Note: the PDK is modified. The flow below ran on IHP SG13G2 with a modified .lib file, in which the cells' delays, pin capacitances and power were randomly rescaled. The results are therefore not those of the original IHP SG13G2. The other PDK files (.lef, .gds, wire RC) are unchanged.

$ cat src/rtl/mem_port_sequencer_pkg.sv
// Shared types and defaults for the dual-slot memory port sequencer.
// Holds width defaults, FSM encodings and the memory-op decode helper.
package mem_port_sequencer_pkg;

    localparam int D_WIDTH_DEF  = 32;
    localparam int WA_WIDTH_DEF = 4;

    typedef enum logic {
        ST_ISSUE  = 1'b0,
        ST_SECOND = 1'b1
    } state_e;

    function automatic logic is_mem_op(input logic memtoreg, input logic memwrite);
        return memtoreg | memwrite;
    endfunction

endpackage

$ cat src/rtl/mem_port_sequencer_wb_reg.sv
// Dual-slot MEM/WB pipeline register with bubble insertion.
// Bubble clears both RegWrite bits; load captures both slots.
module mem_wb_reg #(
    parameter int D_WIDTH  = 32,
    parameter int WA_WIDTH = 4
) (
    input  logic                clk,
    input  logic                rst,
    input  logic                load_i,
    input  logic                bubble_i,
    input  logic                regwrite1_i,
    input  logic [D_WIDTH-1:0]  result1_i,
    input  logic [WA_WIDTH-1:0] wa1_i,
    input  logic                regwrite2_i,
    input  logic [D_WIDTH-1:0]  result2_i,
    input  logic [WA_WIDTH-1:0] wa2_i,
    output logic                regwrite1_o,
    output logic [D_WIDTH-1:0]  result1_o,
    output logic [WA_WIDTH-1:0] wa1_o,
    output logic                regwrite2_o,
    output logic [D_WIDTH-1:0]  result2_o,
    output logic [WA_WIDTH-1:0] wa2_o
);

    always_ff @(posedge clk or posedge rst) begin
        if (rst) begin
            regwrite1_o <= 1'b0;
            result1_o   <= '0;
            wa1_o       <= '0;
            regwrite2_o <= 1'b0;
            result2_o   <= '0;
            wa2_o       <= '0;
        end else if (bubble_i) begin
            regwrite1_o <= 1'b0;
            regwrite2_o <= 1'b0;
        end else if (load_i) begin
            regwrite1_o <= regwrite1_i;
            result1_o   <= result1_i;
            wa1_o       <= wa1_i;
            regwrite2_o <= regwrite2_i;
            result2_o   <= result2_i;
            wa2_o       <= wa2_i;
        end
    end

endmodule

$ cat src/rtl/mem_port_sequencer.sv
// Serialises two M-stage slots onto one data-memory port (1 stall when both access).
// Optional MEM_STALL_CNT_EN adds a saturating 16-bit stall-cycle counter output.
module mem_port_sequencer
    import mem_port_sequencer_pkg::*;
#(
    parameter int D_WIDTH  = D_WIDTH_DEF,
    parameter int WA_WIDTH = WA_WIDTH_DEF
) (
    input  logic                clk,
    input  logic                rst,
    input  logic                i_RegWrite1M,
    input  logic                i_MemtoReg1M,
    input  logic                i_MemWrite1M,
    input  logic [D_WIDTH-1:0]  i_ALUResult1M,
    input  logic [D_WIDTH-1:0]  i_WriteData1M,
    input  logic [WA_WIDTH-1:0] i_WA1M,
    input  logic                i_RegWrite2M,
    input  logic                i_MemtoReg2M,
    input  logic                i_MemWrite2M,
    input  logic [D_WIDTH-1:0]  i_ALUResult2M,
    input  logic [D_WIDTH-1:0]  i_WriteData2M,
    input  logic [WA_WIDTH-1:0] i_WA2M,
    output logic                o_dm_en,
    output logic                o_dm_we,
    output logic [D_WIDTH-1:0]  o_dm_addr,
    output logic [D_WIDTH-1:0]  o_dm_wdata,
    input  logic [D_WIDTH-1:0]  i_dm_rdata,
    output logic                o_stall,
    output logic                o_RegWrite1W,
    output logic [D_WIDTH-1:0]  o_Result1W,
    output logic [WA_WIDTH-1:0] o_WA1W,
    output logic                o_RegWrite2W,
    output logic [D_WIDTH-1:0]  o_Result2W,
    output logic [WA_WIDTH-1:0] o_WA2W
`ifdef MEM_STALL_CNT_EN
    ,output logic [15:0]        o_stall_cnt
`endif
);

    state_e               state_q, state_d;
    logic [D_WIDTH-1:0]   hold_q, hold_d;
    logic                 mem1, mem2, dual;
    logic                 sel2, dm_en, stall, bubble;
    logic [D_WIDTH-1:0]   res1, res2;

    assign mem1 = is_mem_op(i_MemtoReg1M, i_MemWrite1M);
    assign mem2 = is_mem_op(i_MemtoReg2M, i_MemWrite2M);
    assign dual = mem1 & mem2;

    always_ff @(posedge clk or posedge rst) begin
        if (rst) begin
            state_q <= ST_ISSUE;
            hold_q  <= '0;
        end else begin
            state_q <= state_d;
            hold_q  <= hold_d;
        end
    end

    always_comb begin
        state_d = ST_ISSUE;
        unique case (state_q)
            ST_ISSUE:  state_d = dual ? ST_SECOND : ST_ISSUE;
            ST_SECOND: state_d = ST_ISSUE;
            default:   state_d = ST_ISSUE;
        endcase
    end

    // Stall is masked during reset so an aborted pair never holds upstream.
    always_comb begin
        sel2   = 1'b0;
        dm_en  = 1'b0;
        stall  = 1'b0;
        bubble = 1'b0;
        hold_d = hold_q;
        res1   = i_MemtoReg1M ? i_dm_rdata : i_ALUResult1M;
        res2   = i_MemtoReg2M ? i_dm_rdata : i_ALUResult2M;
        unique case (state_q)
            ST_ISSUE: begin
                if (dual) begin
                    dm_en  = 1'b1;
                    stall  = ~rst;
                    bubble = 1'b1;
                    hold_d = i_dm_rdata;
                end else if (mem1) begin
                    dm_en = 1'b1;
                end else if (mem2) begin
                    dm_en = 1'b1;
                    sel2  = 1'b1;
                end
            end
            ST_SECOND: begin
                dm_en = 1'b1;
                sel2  = 1'b1;
                res1  = i_MemtoReg1M ? hold_q : i_ALUResult1M;
            end
            default: ;
        endcase
    end

    assign o_stall    = stall;
    assign o_dm_en    = dm_en;
    assign o_dm_we    = dm_en & (sel2 ? i_MemWrite2M : i_MemWrite1M);
    assign o_dm_addr  = sel2 ? i_ALUResult2M : i_ALUResult1M;
    assign o_dm_wdata = sel2 ? i_WriteData2M : i_WriteData1M;

    mem_wb_reg #(
        .D_WIDTH  (D_WIDTH),
        .WA_WIDTH (WA_WIDTH)
    ) u_wb (
        .clk         (clk),
        .rst         (rst),
        .load_i      (1'b1),
        .bubble_i    (bubble),
        .regwrite1_i (i_RegWrite1M),
        .result1_i   (res1),
        .wa1_i       (i_WA1M),
        .regwrite2_i (i_RegWrite2M),
        .result2_i   (res2),
        .wa2_i       (i_WA2M),
        .regwrite1_o (o_RegWrite1W),
        .result1_o   (o_Result1W),
        .wa1_o       (o_WA1W),
        .regwrite2_o (o_RegWrite2W),
        .result2_o   (o_Result2W),
        .wa2_o       (o_WA2W)
    );

`ifdef MEM_STALL_CNT_EN
    logic [15:0] stall_cnt_q, stall_cnt_d;

    always_comb begin
        stall_cnt_d = stall_cnt_q;
        if (stall && stall_cnt_q != 16'hFFFF) stall_cnt_d = stall_cnt_q + 16'd1;
    end

    always_ff @(posedge clk or posedge rst) begin
        if (rst) stall_cnt_q <= '0;
        else     stall_cnt_q <= stall_cnt_d;
    end

    assign o_stall_cnt = stall_cnt_q;
`endif

endmodule

$ cat config.mk
export PLATFORM = ihp-sg13g2
export DESIGN_NAME = mem_port_sequencer
export DESIGN_NICKNAME = d
export VERILOG_FILES = /design/src/rtl/mem_port_sequencer_pkg.sv /design/src/rtl/mem_port_sequencer_wb_reg.sv /design/src/rtl/mem_port_sequencer.sv
export SDC_FILE = /design/constraint.sdc
export NUM_CORES = 1
export LEC_CHECK = 0
export BUFFER_PORTS_ARGS = -buffer_cell sg13g2_buf_2
export CAP_MARGIN = 20
export CORE_MARGIN = 20
export CORE_UTILIZATION = 52
export DETAILED_ROUTE_END_ITERATION = 12
export GPL_TIMING_DRIVEN = 0
export LIB_FILES = /design/modified/sg13g2_stdcell_typ_1p20V_25C.lib
export PLACE_DENSITY = 0.88
export SYNTH_ARGS = -nofsm -noshare
export SYNTH_HDL_FRONTEND = slang
export SYNTH_SLANG_ARGS = --single-unit
$ cat constraint.sdc
create_clock -name clk -period 4.6 [get_ports clk]
set_input_delay 1.38 -clock clk [delete_from_list [all_inputs] [get_ports clk]]
set_output_delay 1.38 -clock clk [all_outputs]
set_load 0.02 [all_outputs]
$ cat ihp-sg13g2_excerpts/config.mk
# Excerpt of ihp-sg13g2/config.mk
# A value set with ?= is a default, which the design's own settings replace.
export DONT_USE_CELLS += \
sg13g2_lgcp_1 \
sg13g2_sighold \
sg13g2_slgcp_1 \
sg13g2_dfrbp_2
export IO_PLACER_V ?= Metal2
export IO_PLACER_H ?= Metal3
export MIN_ROUTING_LAYER    ?= Metal2
export MAX_ROUTING_LAYER    ?= Metal5
$ cat ihp-sg13g2_excerpts/tech.lef
# Excerpt of ihp-sg13g2/lef/sg13g2_tech.lef
LAYER Metal1
  TYPE ROUTING ;
  DIRECTION HORIZONTAL ;
  PITCH 0.42 ;
  WIDTH 0.16 ;
END Metal1
LAYER Metal2
  TYPE ROUTING ;
  DIRECTION VERTICAL ;
  PITCH 0.48 ;
  WIDTH 0.20 ;
END Metal2
LAYER Metal3
  TYPE ROUTING ;
  DIRECTION HORIZONTAL ;
  PITCH 0.42 ;
  WIDTH 0.20 ;
END Metal3
LAYER Metal4
  TYPE ROUTING ;
  DIRECTION VERTICAL ;
  PITCH 0.48 ;
  WIDTH 0.20 ;
END Metal4
LAYER Metal5
  TYPE ROUTING ;
  DIRECTION HORIZONTAL ;
  PITCH 0.42 ;
  WIDTH 0.20 ;
END Metal5
# Excerpt of ihp-sg13g2/lef/sg13g2_stdcell.lef
SITE CoreSite
  CLASS CORE ;
  SIZE 0.48 BY 3.78 ;
END CoreSite
$ cat ihp-sg13g2_excerpts/setRC.tcl
# Excerpt of ihp-sg13g2/setRC.tcl
# Resistance in kohm and capacitance in pF, per um of wire. Final timing uses extracted values instead.
set_layer_rc -layer Metal2 -resistance 2.53519E-03 -capacitance 1.69121E-04
set_layer_rc -layer Metal3 -resistance 1.54329E-03 -capacitance 1.82832E-04
set_layer_rc -layer Metal4 -resistance 6.31424E-04 -capacitance 1.66454E-04
set_layer_rc -layer Metal5 -resistance 6.84051E-04 -capacitance 8.57431E-05
set_wire_rc -signal -resistance 2.07259E-03 -capacitance 1.73072E-04
set_wire_rc -clock -resistance 2.48603E-03 -capacitance 1.44812E-04
$ cat ihp-sg13g2_excerpts/modified/cells.lib
/* Modified .lib (not the original IHP SG13G2 values) */
/* An excerpt, not the whole library; the values are the modified ones that the flow read. Cells:
   for some kinds of gate, the type with the most instances after synthesis of run 1. It also covers
   part of the worst setup path after synthesis of run 1. Delay tables are given for some arcs of
   that path, cut to the rows and columns near its slews and loads. Further tables are examples,
   with their first few index points only. Everything else is left out. */
/* /design/modified/sg13g2_stdcell_typ_1p20V_25C.lib (modified) */
library (sg13g2_stdcell_typ_1p20V_25C) {
  delay_model : table_lookup;
  capacitive_load_unit (1,pf);
  leakage_power_unit : "1pW";
  time_unit : "1ns";
  voltage_unit : "1V";
  nom_voltage : 1.2;
  power_lut_template (POWER_7x7ds1) {
    variable_1 : input_transition_time;
    variable_2 : total_output_net_capacitance;
  }
  lu_table_template (TIMING_DELAY_7x7ds1) {
    variable_1 : input_net_transition;
    variable_2 : total_output_net_capacitance;
  }
  power_lut_template (passive_POWER_7x1ds1) {
    variable_1 : input_transition_time;
  }
  cell (sg13g2_a21oi_2) {
    area : 14.5152;
    cell_leakage_power : 130.499;
    pin (Y) {
      direction : "output";
      function : "!((A1*A2)+B1)";
      max_capacitance : 0.6;
      timing () {
        related_pin : "A1";
        timing_sense : negative_unate;
        timing_type : combinational;
        cell_rise (TIMING_DELAY_7x7ds1) {
          index_1 ("0.0186, 0.0966");
          index_2 ("0.001, 0.0468");
          values ( \
            "0.0375665, 0.157098", \
            "0.0592222, 0.185586" \
          );
        }
      }
    }
    pin (A1) {
      direction : "input";
      capacitance : 0.00499921;
    }
    pin (A2) {
      direction : "input";
      capacitance : 0.00522904;
    }
    pin (B1) {
      direction : "input";
      capacitance : 0.00485049;
    }
  }
  cell (sg13g2_and2_1) {
    area : 9.072;
    cell_leakage_power : 88.0704;
    pin (X) {
      direction : "output";
      function : "(A*B)";
      max_capacitance : 0.3;
      timing () {
        related_pin : "A";
        timing_sense : positive_unate;
        timing_type : combinational;
        cell_rise (TIMING_DELAY_7x7ds1) {
          index_1 ("1.263, 2.5074");
          index_2 ("0.001, 0.0234");
          values ( \
            "0.182085, 0.252684", \
            "0.23572, 0.322811" \
          );
        }
      }
    }
    pin (A) {
      direction : "input";
      capacitance : 0.00180522;
    }
    pin (B) {
      direction : "input";
      capacitance : 0.00180065;
    }
  }
  cell (sg13g2_buf_8) {
    area : 23.5872;
    cell_leakage_power : 477.956;
    pin (X) {
      direction : "output";
      function : "A";
      max_capacitance : 2.4;
      timing () {
        related_pin : "A";
        timing_sense : positive_unate;
        timing_type : combinational;
        cell_rise (TIMING_DELAY_7x7ds1) {
          index_1 ("0.0186, 0.0966");
          index_2 ("0.001, 0.1872");
          values ( \
            "0.0312874, 0.0720782", \
            "0.05246, 0.0939092" \
          );
        }
      }
      internal_power () {
        related_pin : "A";
        rise_power (POWER_7x7ds1) {
          index_1 ("0.0186, 0.0966");
          index_2 ("0.001, 0.1872");
          values ( \
            "0.0391204, 0.0435945", \
            "0.0383497, 0.0414457" \
          );
        }
      }
    }
    pin (A) {
      direction : "input";
      capacitance : 0.00830881;
    }
  }
  cell (sg13g2_dfrbpq_1) {
    area : 48.9888;
    cell_leakage_power : 423.728;
    pin (Q) {
      direction : "output";
      function : "IQ";
      max_capacitance : 0.3;
      timing () {
        related_pin : "CLK";
        timing_sense : non_unate;
        timing_type : rising_edge;
        cell_rise (TIMING_DELAY_7x7ds1) {
          index_1 ("0.0186, 0.0966, 0.174");
          index_2 ("0.001, 0.0234, 0.039");
          values ( \
            "0.109418, 0.155089, 0.18541", \
            "0.135718, 0.181791, 0.212194", \
            "0.153686, 0.199675, 0.23007" \
          );
        }
      }
    }
    pin (CLK) {
      direction : "input";
      capacitance : 0.00282507;
      internal_power () {
        rise_power (passive_POWER_7x1ds1) {
          index_1 ("0.0186, 0.0966, 0.174");
          values ( \
            "0.0127038, 0.0122596, 0.0122899" \
          );
        }
      }
    }
    pin (D) {
      direction : "input";
      capacitance : 0.00144801;
    }
    pin (RESET_B) {
      direction : "input";
      capacitance : 0.00518839;
    }
    ff (IQ,IQN) {
      clear : "RESET_B'";
      clocked_on : "CLK";
      next_state : "D";
    }
  }
  cell (sg13g2_inv_1) {
    area : 5.4432;
    cell_leakage_power : 53.5527;
    pin (Y) {
      direction : "output";
      function : "!(A)";
      max_capacitance : 0.3;
      timing () {
        related_pin : "A";
        timing_sense : negative_unate;
        timing_type : combinational;
        cell_rise (TIMING_DELAY_7x7ds1) {
          index_1 ("0.0186, 0.0966, 0.174");
          index_2 ("0.108, 0.18, 0.3");
          values ( \
            "0.194532, 0.316086, 0.51819", \
            "0.221703, 0.343764, 0.545469", \
            "0.247572, 0.369001, 0.571338" \
          );
        }
      }
    }
    pin (A) {
      direction : "input";
      capacitance : 0.00298215;
    }
  }
  cell (sg13g2_mux2_1) {
    area : 18.144;
    cell_leakage_power : 231.559;
    pin (X) {
      direction : "output";
      function : "(!S*A0)+(S*A1)";
      max_capacitance : 0.3;
      timing () {
        related_pin : "A0";
        timing_sense : positive_unate;
        timing_type : combinational;
        cell_rise (TIMING_DELAY_7x7ds1) {
          index_1 ("0.0186, 0.0966, 0.174");
          index_2 ("0.001, 0.0234, 0.039");
          values ( \
            "0.0466575, 0.0883638, 0.114579", \
            "0.0676308, 0.109534, 0.135806", \
            "0.081903, 0.124333, 0.15069" \
          );
        }
      }
      internal_power () {
        related_pin : "S";
        rise_power (POWER_7x7ds1) {
          index_1 ("0.0186, 0.0966");
          index_2 ("0.001, 0.0234, 0.039");
          values ( \
            "0.0131613, 0.0137132, 0.0137531", \
            "0.0130289, 0.0135528, 0.0136374" \
          );
        }
      }
    }
    pin (A0) {
      direction : "input";
      capacitance : 0.00297519;
    }
    pin (A1) {
      direction : "input";
      capacitance : 0.00308653;
    }
    pin (S) {
      direction : "input";
      capacitance : 0.00540383;
    }
  }
  cell (sg13g2_nand3b_1) {
    area : 12.7008;
    cell_leakage_power : 71.2977;
    pin (Y) {
      direction : "output";
      function : "!(!A_N*B*C)";
      max_capacitance : 0.3;
      timing () {
        related_pin : "A_N";
        timing_sense : positive_unate;
        timing_type : combinational;
        cell_rise (TIMING_DELAY_7x7ds1) {
          index_1 ("0.0186, 0.0966, 0.174");
          index_2 ("0.001, 0.0234, 0.039");
          values ( \
            "0.0329447, 0.0717, 0.0976992", \
            "0.0530082, 0.0921432, 0.11823", \
            "0.0657498, 0.10515, 0.131272" \
          );
        }
      }
    }
    pin (A_N) {
      direction : "input";
      capacitance : 0.00211143;
    }
    pin (B) {
      direction : "input";
      capacitance : 0.00282444;
    }
    pin (C) {
      direction : "input";
      capacitance : 0.00284035;
    }
  }
  cell (sg13g2_nor2_2) {
    area : 10.8864;
    cell_leakage_power : 99.5166;
    pin (Y) {
      direction : "output";
      function : "!(A+B)";
      max_capacitance : 0.3;
      timing () {
        related_pin : "A";
        timing_sense : negative_unate;
        timing_type : combinational;
        cell_rise (TIMING_DELAY_7x7ds1) {
          index_1 ("0.0186, 0.0966, 0.174");
          index_2 ("0.001, 0.0234");
          values ( \
            "0.0342733, 0.0923966", \
            "0.0545734, 0.119101", \
            "0.0648936, 0.139835" \
          );
        }
      }
    }
    pin (A) {
      direction : "input";
      capacitance : 0.00464266;
    }
    pin (B) {
      direction : "input";
      capacitance : 0.00448346;
    }
  }
  cell (sg13g2_o21ai_1) {
    area : 9.072;
    cell_leakage_power : 75.984;
    pin (Y) {
      direction : "output";
      function : "!((A1+A2)*B1)";
      max_capacitance : 0.3;
      timing () {
        related_pin : "A1";
        timing_sense : negative_unate;
        timing_type : combinational;
        cell_rise (TIMING_DELAY_7x7ds1) {
          index_1 ("0.0186, 0.0966");
          index_2 ("0.001, 0.0234, 0.039");
          values ( \
            "0.0447838, 0.14983, 0.221759", \
            "0.0638834, 0.171541, 0.24366" \
          );
        }
      }
    }
    pin (A1) {
      direction : "input";
      capacitance : 0.00364127;
    }
    pin (A2) {
      direction : "input";
      capacitance : 0.00360785;
    }
    pin (B1) {
      direction : "input";
      capacitance : 0.0034664;
    }
  }
  cell (sg13g2_or2_1) {
    area : 9.072;
    cell_leakage_power : 60.8944;
    pin (X) {
      direction : "output";
      function : "(A+B)";
      max_capacitance : 0.3;
      timing () {
        related_pin : "A";
        timing_sense : positive_unate;
        timing_type : combinational;
        cell_rise (TIMING_DELAY_7x7ds1) {
          index_1 ("0.0186, 0.0966, 0.174");
          index_2 ("0.001, 0.0234");
          values ( \
            "0.0496027, 0.10766", \
            "0.0823068, 0.140825", \
            "0.103397, 0.16268" \
          );
        }
      }
    }
    pin (A) {
      direction : "input";
      capacitance : 0.00180219;
    }
    pin (B) {
      direction : "input";
      capacitance : 0.0016769;
    }
  }
}
(results with the modified .lib)
Use of the excerpt's cells after synthesis of run 1

Instances and area:

| library cell    | count | area (µm²) |
|---|---|---|
| mux2_1          | 264   | 4790.0 |
| dfrbpq_1        | 107   | 5241.8 |
| buf_8           | 19    | 448.2 |
| inv_1           | 3     | 16.3 |
| nor2_2          | 2     | 21.8 |
| o21ai_1         | 2     | 18.1 |
| a21oi_2         | 1     | 14.5 |
| nand3b_1        | 1     | 12.7 |
| and2_1          | 1     | 9.1 |
| or2_1           | 1     | 9.1 |
| other types (6) | 15    | 179.6 |
| all cells       | 416   | 10761.2 |

Worst setup path after synthesis of run 1, arc by arc

No wires, ideal clock.

Kind: input-to-output
Input arrival: 1.3800 ns

Arc by arc:

| library cell | timing arc | edges      | slew at the input (ns) | fanout | load (pF) | arc delay (ns) | output arrival (ns) |
|---|---|---|---|---|---|---|---|
| inv_1        | A->Y       | fall->rise | 0.0000                 | 108    | 0.5580    | 0.9465         | 2.3265 |
| and2_1       | A->X       | rise->rise | 1.3716                 | 1      | 0.0200    | 0.2479         | 2.5744 |

Data arrival time: 2.5744 ns
Data required time: 3.2200 ns
Path slack: 0.6456 ns

(results with the modified .lib)
==> impl_metrics.tcl, run 1 <==
set metrics [dict create \
    status "finished, violations left" \
    violations "fanout limit" \
    ys_seq_elements 107 \
    chipWidth_um 184 \
    drv_cap 0 \
    num-fill-cells 825 \
    fin_nets 972 \
    drv_fanout 1 \
    pwr_density_cell_mw_per_mm2 230 \
    crit_buf_inv 6 \
    critPathRequiredTime_ns 3.22 \
    synth_area_sq_mm 0.0108 \
    crit_family "buffers and inverters" \
    cts_buffers 17 \
    cp.depth 9 \
    r2r_start "state_q$_DFF_PP0_" \
    drcViolationCount 0 \
    core-area_sq_mm 0.0201 \
    peakVddDrop_uv 4100 \
    vias 4697 \
    cts_setup_buffers 0 \
    dieArea_sq_mm 0.0338 \
    regToRegSetupSlack_ns 3.38 \
    cts_root_buffer "buf_8" \
    clk_latency_ns 0.15 \
    cts_tree "built" \
    place_congestion 0.655 \
    io_pins 317 \
    grt_max_degree 17 \
    syn_area_per_cell_sq_um 25.9 \
    hp-class "flop to flop" \
    antenna_found_initial 0 \
    area_delta_synth_final_pct 36.9 \
    grt_usage 0.117 \
    startpoint "i_MemWrite2M" \
    synth_nets 592 \
    syn_inst 416 \
    hold_viol_final 0 \
    clock_sinks 107 \
    power_switching_share 0.196 \
    post_dp_cell_area_sq_mm 0.0139 \
    dr.pass1.iters 4 \
    ant_nets 0 \
    critPathMaxFanout 8 \
    slowest_stage "buf_1" \
    row_count 37 \
    ff2ff_path_depth 10 \
    synth_cell_types 16 \
    sequentialPowerShare 0.513 \
    crit_chain "buf_2, or2_1, a21oi_2, buf_8, buf_1, buf_8, buf_1, mux2_1, buf_2" \
    hpwlAfterDp_mm 25.4 \
    cts_max_level 4 \
    holdPathStages 1 \
    crit_path_end_kind "output port" \
    p_sw_w 0.000664 \
    wl_metal2_mm 15.7 \
    clkTransAtPathRegs_ns 0.01 \
    ys_seq_area_frac 0.487 \
    grt_setup_unrepaired "no" \
    slowest_delay_ns 0.17 \
    wl_metal4_um 840 \
    via_per_inst 5.88 \
    clk_path_buf_depth 2 \
    critPathKind "input port to output port" \
    p_int_w 0.00272 \
    drive_gt1_frac 0.451 \
    rr_endpoint "u_wb.result2_o[7]$_DFFE_PP0N_" \
    p_clk_frac 0.242 \
    fin_skew_ns 0.00394 \
    timing.fmax_ghz 0.278 \
    cp-start-kind "input port" \
    drv_slew 0 \
    grt_pass1_vias 5079 \
    cts_resized 0 \
    n_antenna_cell 0 \
    fin_crit_ns 3.60 \
    wl_metal3_mm 13.8 \
    fin_crit_sh 0.782 \
    ctsHoldBuffers 0 \
    finalSetupViolCount 0 \
    dieHeight_um 184 \
    pwr-share-comb 0.246 \
    p_leak_nw 396 \
    totalWireLength_mm 30.3 \
    stdcell_area_sq_mm 0.0147 \
    tightest_slew_ns 0.215 \
    wl_per_cell_um 37.9 \
    yosys_warnings 1 \
    io_buffers 314 \
    slew_headroom 0.914 \
    drt_iter0_markers 229 \
    nWellTaps 0 \
    start_util 0.536 \
    endpoint "o_dm_addr[29]" \
    fin_util 0.734 \
    overflow 0 \
    cp_data_arrival_time_ns 2.22 \
    finalSetupTns_ns 0 \
    grt_pass1_wl_mm 42.8 \
]
sequential cells by signal, summed over array words and instances, names as in the netlist:
| register | count |
|---|---|
| hold_q | 32 |
| state_q | 1 |
| u_wb.regwrite1_o | 1 |
| u_wb.regwrite2_o | 1 |
| u_wb.result1_o | 32 |
| u_wb.result2_o | 32 |
| u_wb.wa1_o | 4 |
| u_wb.wa2_o | 4 |
power groups by stage:
stage	clock (W)	combinational [W]	sequential, W
6_report	0.000819	0.000832	0.00174
2_1_floorplan	0	0.000485	0.00179
5_1_grt	0.000855	0.000872	0.00175
4_1_cts	0.000824	0.000834	0.00174
3_5_place_dp	0	0.000832	0.00174
3_3_place_gp	0	0.000799	0.00174
through the flow:
stage	setup slack [ns]	hold slack, ns	std cells	total power [W]
2_1_floorplan	0.646	0.196	416	0.00228
3_3_place_gp	0.227	0.201	730	0.00254
3_5_place_dp	0.987	0.201	774	0.00257
4_1_cts	0.987	0.205	796	0.00340
5_1_grt	0.944	0.209	799	0.00348
6_report	1.00	0.203	799	0.00339
cells in the final DEF (no fill, tap or decap), types with 2 or more instances in the layout:
cell type  synthesis  final
inv_1              3      8
dfrbpq_1         107    107
buf_2              3    317
buf_1              6     53
o21ai_1            2      2
nor2_2             2      2
nor2b_1            2      2
buf_16             1     17
buf_8             19     20
mux2_1           264    264
buf_4              2      2
logic make-up after synthesis:
| logic type | count (synthesis) | share of synthesized area |
|---|---|---|
| AOI/OAI and AO/OA | 3 | 0.00303 |
| buffers and inverters | 34 | 0.0567 |
| muxes | 264 | 0.445 |
| and+or+nand+nor | 8 | 0.00809 |
| DFF | 107 | 0.487 |
routing by layer:
metal,up-vias,track usage,part of all wire
Metal1,2366,-,-
Metal2,2250,0.296,0.52
Metal3,81,0.183,0.45
Metal4,0,0.00296,0.028
Metal5,-,0,0
cells in the mapped netlist (all sizes together):
library cell | instances | area (sq um)
nor2 | 2 | 21.8
buf | 31 | 593
nor3 | 1 | 16.3
mux2 | 264 | 4790
inv | 3 | 16.3
nor2b | 2 | 18.1
nand3b | 1 | 12.7
dfrbpq | 107 | 5240
o21ai | 2 | 18.1
or2 | 1 | 9.07
a21oi | 1 | 14.5
and2 | 1 | 9.07
worst min-delay path by stage:
stage	slack, ns	end	from
after floorplan	0.20	hold_q[0]$_DFFE_PP0P_	hold_q[0]$_DFFE_PP0P_
after global placement	0.20	u_wb.result1_o[3]$_DFFE_PP0N_	u_wb.result1_o[3]$_DFFE_PP0N_
after detailed placement	0.20	u_wb.result2_o[1]$_DFFE_PP0N_	u_wb.result2_o[1]$_DFFE_PP0N_
after CTS	0.21	u_wb.result2_o[9]$_DFFE_PP0N_	u_wb.result2_o[9]$_DFFE_PP0N_
after global routing	0.21	u_wb.result2_o[1]$_DFFE_PP0N_	u_wb.result2_o[1]$_DFFE_PP0N_
final	0.20	u_wb.wa2_o[2]$_DFFE_PP0N_	u_wb.wa2_o[2]$_DFFE_PP0N_
final cells by class:
class | count | area [sq um] | share of cell area
Clock inverter | 5 | 27.2 | 0.00185
Clock buffer | 17 | 749 | 0.0509
Multi-Input combinational cell | 275 | 4910 | 0.333
Timing Repair Buffer | 361 | 3190 | 0.217
Sequential cell | 107 | 5240 | 0.356
Buffer | 31 | 593 | 0.0403
Inverter | 3 | 16.3 | 0.00111
(Power assumes the default switching activity.)
==> inputs of run 2 (changes only) <==
Settings changed: CORE_UTILIZATION 52 to 44, PLACE_DENSITY 0.88 to 0.79.
Clock period 4.6 ns to 3.3 ns, I/O delays scaled along.
(results with the modified .lib)
==> impl_metrics.tcl, run 2 (synthesis results as in run 1) <==
set metrics [dict create \
    drt_iter0_markers 194 \
    vias 4738 \
    grt_setup_unrepaired "no" \
    dieHeight_um 196 \
    startpoint "i_MemtoReg2M" \
    p_int_w 0.00380 \
    crit_path_end_kind "output port" \
    regToRegSetupSlack_ns 2.06 \
    io_pins 317 \
    cts_resized 0 \
    status "finished, violations left" \
    post_dp_cell_area_sq_mm 0.0139 \
    fin_crit_ns 2.79 \
    critPathKind "input port to output port" \
    p_leak_nw 581 \
    clkTransAtPathRegs_ns 0.01 \
    grt_pass1_vias 5153 \
    cts_setup_buffers 0 \
    row_count 40 \
    fin_util 0.624 \
    clk_path_buf_depth 2 \
    antenna_found_initial 0 \
    via_per_inst 5.94 \
    cts_root_buffer "buf_8" \
    clock_sinks 107 \
    stdcell_area_sq_mm 0.0147 \
    p_sw_w 0.000917 \
    timing.fmax_ghz 0.358 \
    fin_skew_ns 0.00186 \
    power_w 0.00471 \
    cts_max_level 4 \
    tightest_slew_ns 0.216 \
    final_common_cell "buf_2" \
    wl_per_cell_um 38.4 \
    rr_endpoint "u_wb.result1_o[30]$_DFFE_PP0N_" \
    ff2ff_path_depth 10 \
    sequentialPowerShare 0.513 \
    pwr-share-comb 0.245 \
    ant_nets 0 \
    hp-class "flop to flop" \
    dieArea_sq_mm 0.0386 \
    dr.pass1.iters 4 \
    hp-start "u_wb.result2_o[8]$_DFFE_PP0N_" \
    violations "fanout limit" \
    whs_endpoint "u_wb.result2_o[8]$_DFFE_PP0N_" \
    hold_viol_final 0 \
    clk_latency_ns 0.15 \
    top_regs "hold_q (32), u_wb.result1_o (32), u_wb.result2_o (32)" \
    fin_nets 971 \
    nWellTaps 0 \
    cts_tree "built" \
    pwr_density_cell_mw_per_mm2 320 \
    num-fill-cells 1113 \
    place_congestion 0.642 \
    drv_slew 0 \
    drv_cap 0 \
    fin_crit_sh 0.847 \
    grt_max_degree 17 \
    overflow 0 \
    start_util 0.456 \
    critPathRequiredTime_ns 2.31 \
    chipWidth_um 196 \
    power_switching_share 0.195 \
    grt_usage 0.102 \
    hpwlAfterDp_mm 25.9 \
    drive_gt1_frac 0.451 \
    totalWireLength_mm 30.6 \
    cp-start-kind "input port" \
    core-area_sq_mm 0.0236 \
    final_cell_mix "317 x buf_2, 264 x mux2_1, 107 x dfrbpq_1, 52 x buf_1, 20 x buf_8" \
    drv_fanout 1 \
    peakVddDrop_uv 6000 \
    n_antenna_cell 0 \
    area_delta_synth_final_pct 36.8 \
    finalSetupViolCount 0 \
    drcViolationCount 0 \
    critPathMaxFanout 8 \
    p_clk_frac 0.241 \
    cp_data_arrival_time_ns 1.80 \
    r2r_start "state_q$_DFF_PP0_" \
    io_buffers 314 \
    ctsHoldBuffers 0 \
    holdPathStages 1 \
    grt_pass1_wl_mm 43.4 \
    cts_buffers 17 \
    slew_headroom 0.914 \
]
run 2: cell types whose count changed in the layout (fill, tap and decap cells not counted):
cell | before | now
buf_1 | 53 | 52
run 2: power by group through the flow:
stage | clock network, W | logic, W | registers [W]
after floorplan | 0 | 0.000676 | 0.00250
after global placement | 0 | 0.00112 | 0.00243
after detailed placement | 0 | 0.00116 | 0.00242
after CTS | 0.00115 | 0.00116 | 0.00242
after global routing | 0.00120 | 0.00122 | 0.00244
final | 0.00114 | 0.00116 | 0.00242
run 2: cell type report:
class	count	area [sq um]	area share
Inverter	3	16.3	0.00111
Sequential cell	107	5240	0.356
Clock buffer	17	749	0.0509
Clock inverter	5	27.2	0.00185
Timing Repair Buffer	360	3180	0.216
Buffer	31	593	0.0403
Multi-Input combinational cell	275	4910	0.334
run 2: worst max-delay path, cell delays in order:
cell and delay, ns:
buf_8 0.04, or2_1 0.09, a21oi_2 0.06, buf_8 0.05, buf_1 0.17, buf_8 0.07
buf_1 0.13, mux2_1 0.14, buf_2 0.06
run 2: how the worst max path moves through the flow:
stage	endpoint	slack [ns]	cells past startpoint
3_5_place_dp	o_dm_addr[16]	0.48	9
5_1_grt	o_dm_addr[16]	0.44	9
3_3_place_gp	o_stall	-0.30	4
2_1_floorplan	o_stall	0.13	2
6_report	o_dm_wdata[21]	0.51	9
4_1_cts	o_dm_addr[16]	0.47	9
run 2: per-stage QoR:
stage                     setup TNS [ns]  hold slack, ns  cells  worst slack [ns]
after floorplan                        0           0.196    416             0.126
after global placement            -0.298           0.200    730            -0.298
after detailed placement               0           0.201    773             0.484
after CTS                              0           0.206    795             0.473
after global routing                   0           0.208    798             0.443
final                                  0           0.202    798             0.506
run 2: metal layers:
layer	wire length, um	share of wire	up-vias	track usage
Metal1	-	-	2370	-
Metal2	15900	0.52	2282	0.252
Metal3	14200	0.46	84	0.166
Metal4	508	0.017	2	0.000918
Metal5	4	0.00013	-	0
==> inputs of run 3 (changes only) <==
Settings changed: ABC_AREA set to 1, CORE_UTILIZATION 44 to 46.
Clock period 3.3 ns to 2.5 ns, I/O delays scaled along.
(results with the modified .lib)
==> impl_metrics.tcl, run 3 <==
set metrics [dict create \
    dr.pass1.iters 5 \
    start_util 0.478 \
    rr_endpoint "u_wb.result2_o[28]$_DFFE_PP0N_" \
    cts_root_buffer "buf_8" \
    vias 7002 \
    pwr_density_cell_mw_per_mm2 373 \
    syn_area_per_cell_sq_um 13.6 \
    final_common_cell "nand2_1" \
    slew_headroom 0.909 \
    io_buffers 314 \
    fin_cells 1324 \
    r2r_start "state_q$_DFF_PP0_" \
    synth_area_sq_mm 0.0125 \
    slowest_stage "buf_1" \
    p_leak_nw 564 \
    synth_cell_types 16 \
    grt_max_degree 17 \
    status "finished, violations left" \
    grt_setup_unrepaired "no" \
    hpwlAfterDp_mm 31.7 \
    cp.depth 11 \
    drcViolationCount 0 \
    synth_top_flop_cell "dfrbpq_1" \
    top_regs "hold_q (32), u_wb.result1_o (32), u_wb.result2_o (32)" \
    post_dp_cell_area_sq_mm 0.0158 \
    crit_chain "buf_4, inv_4, nand3_1, nand2_2, buf_4, buf_1, buf_2, buf_1, nand2_1, nand2_1, buf_2" \
    chipWidth_um 205 \
    fin_crit_sh 0.859 \
    yosys_warnings 1 \
    fin_skew_ns 0.00280 \
    n_antenna_cell 0 \
    drt_iter0_markers 302 \
    ff2ff_path_depth 13 \
    cts_buffers 17 \
    antenna_found_initial 0 \
    hold_viol_final 0 \
    cp-start-kind "input port" \
    tightest_slew_ns 0.227 \
    clkTransAtPathRegs_ns 0.01 \
    clock_sinks 107 \
    num-fill-cells 1423 \
    cts_tree "built" \
    critPathKind "input port to output port" \
    cts_resized 0 \
    stdcell_area_sq_mm 0.0166 \
    critPathRequiredTime_ns 1.75 \
    synthTopCellsByCount "550 x nand2_1, 123 x nand2_2, 107 x dfrbpq_1, 33 x nand3_1, 32 x mux2_1" \
    via_per_inst 5.29 \
    fin_crit_ns 2.15 \
    hp-class "flop to flop" \
    endpoint "o_dm_wdata[28]" \
    ant_nets 0 \
    ys_seq_area_frac 0.420 \
    fin_nets 1497 \
    drv_slew 0 \
    critPathMaxFanout 8 \
    slowest_delay_ns 0.11 \
    grt_pass1_wl_mm 54.3 \
    drv_cap 0 \
    syn_inst 916 \
    crit_family "buffers and inverters" \
    grt_pass1_vias 7305 \
    finalSetupTns_ns 0 \
    totalWireLength_mm 37.6 \
    ys_seq_elements 107 \
    dieHeight_um 205 \
    row_count 42 \
    crit_buf_inv 7 \
    finalSetupViolCount 0 \
    cts_max_level 4 \
    crit_path_end_kind "output port" \
    place_congestion 0.644 \
    timing.fmax_ghz 0.466 \
    cts_setup_buffers 0 \
    final_cell_mix "550 x nand2_1, 329 x buf_2, 123 x nand2_2, 107 x dfrbpq_1, 93 x buf_1" \
    ctsHoldBuffers 0 \
    violations "fanout limit" \
    cp_data_arrival_time_ns 1.40 \
    whs_ns 0.181 \
    synth_most_common_cell "nand2_1" \
    power_w 0.00619 \
    area_delta_synth_final_pct 33.3 \
    synth_largest_area_cell "dfrbpq_1" \
    wl_per_cell_um 28.4 \
    peakVddDrop_uv 15000 \
    place_inst 1302 \
    drv_fanout 1 \
    startpoint "i_MemtoReg2M" \
    dieArea_sq_mm 0.0419 \
    regToRegSetupSlack_ns 1.56 \
    ys_top_cells_by_area "dfrbpq_1 42%, nand2_1 32%, nand2_2 11%" \
    synth_nets 1092 \
    drive_gt1_frac 0.375 \
    clk_latency_ns 0.16 \
    yosysTopAreaCellShare 0.420 \
    io_pins 317 \
    clk_path_buf_depth 2 \
    grt_usage 0.118 \
    nWellTaps 0 \
    core-area_sq_mm 0.0261 \
    overflow 0 \
]
-- run 3: changes by cell type in the layout (fill, tap and decap cells not counted), sizes merged --
cell	before	now
a21oi	1	0
and2	1	0
buf	408	460
inv	8	17
mux2	264	32
nand2	0	673
nand3	0	33
nand3b	1	0
nor2	2	0
nor2b	2	0
nor3	1	0
o21ai	2	1
-- run 3: worst min path at each step --
stage	startpoint	end	slack (ns)	cells after the start
4_1_cts	u_wb.result2_o[10]$_DFFE_PP0N_	u_wb.result2_o[10]$_DFFE_PP0N_	0.18	2
3_3_place_gp	u_wb.result2_o[12]$_DFFE_PP0N_	u_wb.result2_o[12]$_DFFE_PP0N_	0.18	2
2_1_floorplan	hold_q[0]$_DFFE_PP0P_	hold_q[0]$_DFFE_PP0P_	0.18	2
3_5_place_dp	u_wb.result2_o[10]$_DFFE_PP0N_	u_wb.result2_o[10]$_DFFE_PP0N_	0.18	2
6_report	u_wb.result2_o[15]$_DFFE_PP0N_	u_wb.result2_o[15]$_DFFE_PP0N_	0.18	2
5_1_grt	u_wb.result2_o[10]$_DFFE_PP0N_	u_wb.result2_o[10]$_DFFE_PP0N_	0.19	2
-- run 3: cell families after synthesis --
| kind of cell | count (synthesis) | share of synthesized area |
|---|---|---|
| simple gates | 707 | 0.452 |
| mux | 32 | 0.0466 |
| compound gates | 1 | 0.000728 |
| buf+inv | 69 | 0.0799 |
| flops | 107 | 0.420 |
-- run 3: where the power goes --
part           switching [W]  internal [W]  total [W]
Sequential         0.0000955       0.00307    0.00317
Clock               0.000507       0.00101    0.00152
Combinational       0.000811      0.000694    0.00151
-- run 3: worst reg2reg max path: cells and delay by family (launching register included) --
family	cells	stage delay (ns)
DFF	1	0.11
and+or+nand+nor	4	0.15
buffers and inverters	9	0.62
-- run 3: layer usage --
metal	global-route usage	vias to the layer above	share of wire	routed length, um
Metal3	0.198	163	0.47	17900
Metal2	0.278	3143	0.49	18600
Metal1	-	3694	-	-
Metal5	0	-	0.00011	4
Metal4	0.00327	2	0.031	1170
-- run 3: area by class of cell --
cell class / count / area (sq um) / area share
clock inverters: 5 / 27.2 / 0.00164
multi-input cells: 740 / 6230 / 0.375
plain buffers: 57 / 894 / 0.0538
inverters: 12 / 103 / 0.00622
clock buffers: 17 / 749 / 0.0451
repair buffers: 386 / 3370 / 0.203
flip-flops and latches: 107 / 5240 / 0.315
-- run 3: through the flow --
stage               setup WS [ns]   util
floorplan                   0.381      -
CTS                         0.371  0.638
detailed placement          0.371  0.608
global placement           0.0770  0.588
global route                0.315  0.638
finish                      0.353  0.638
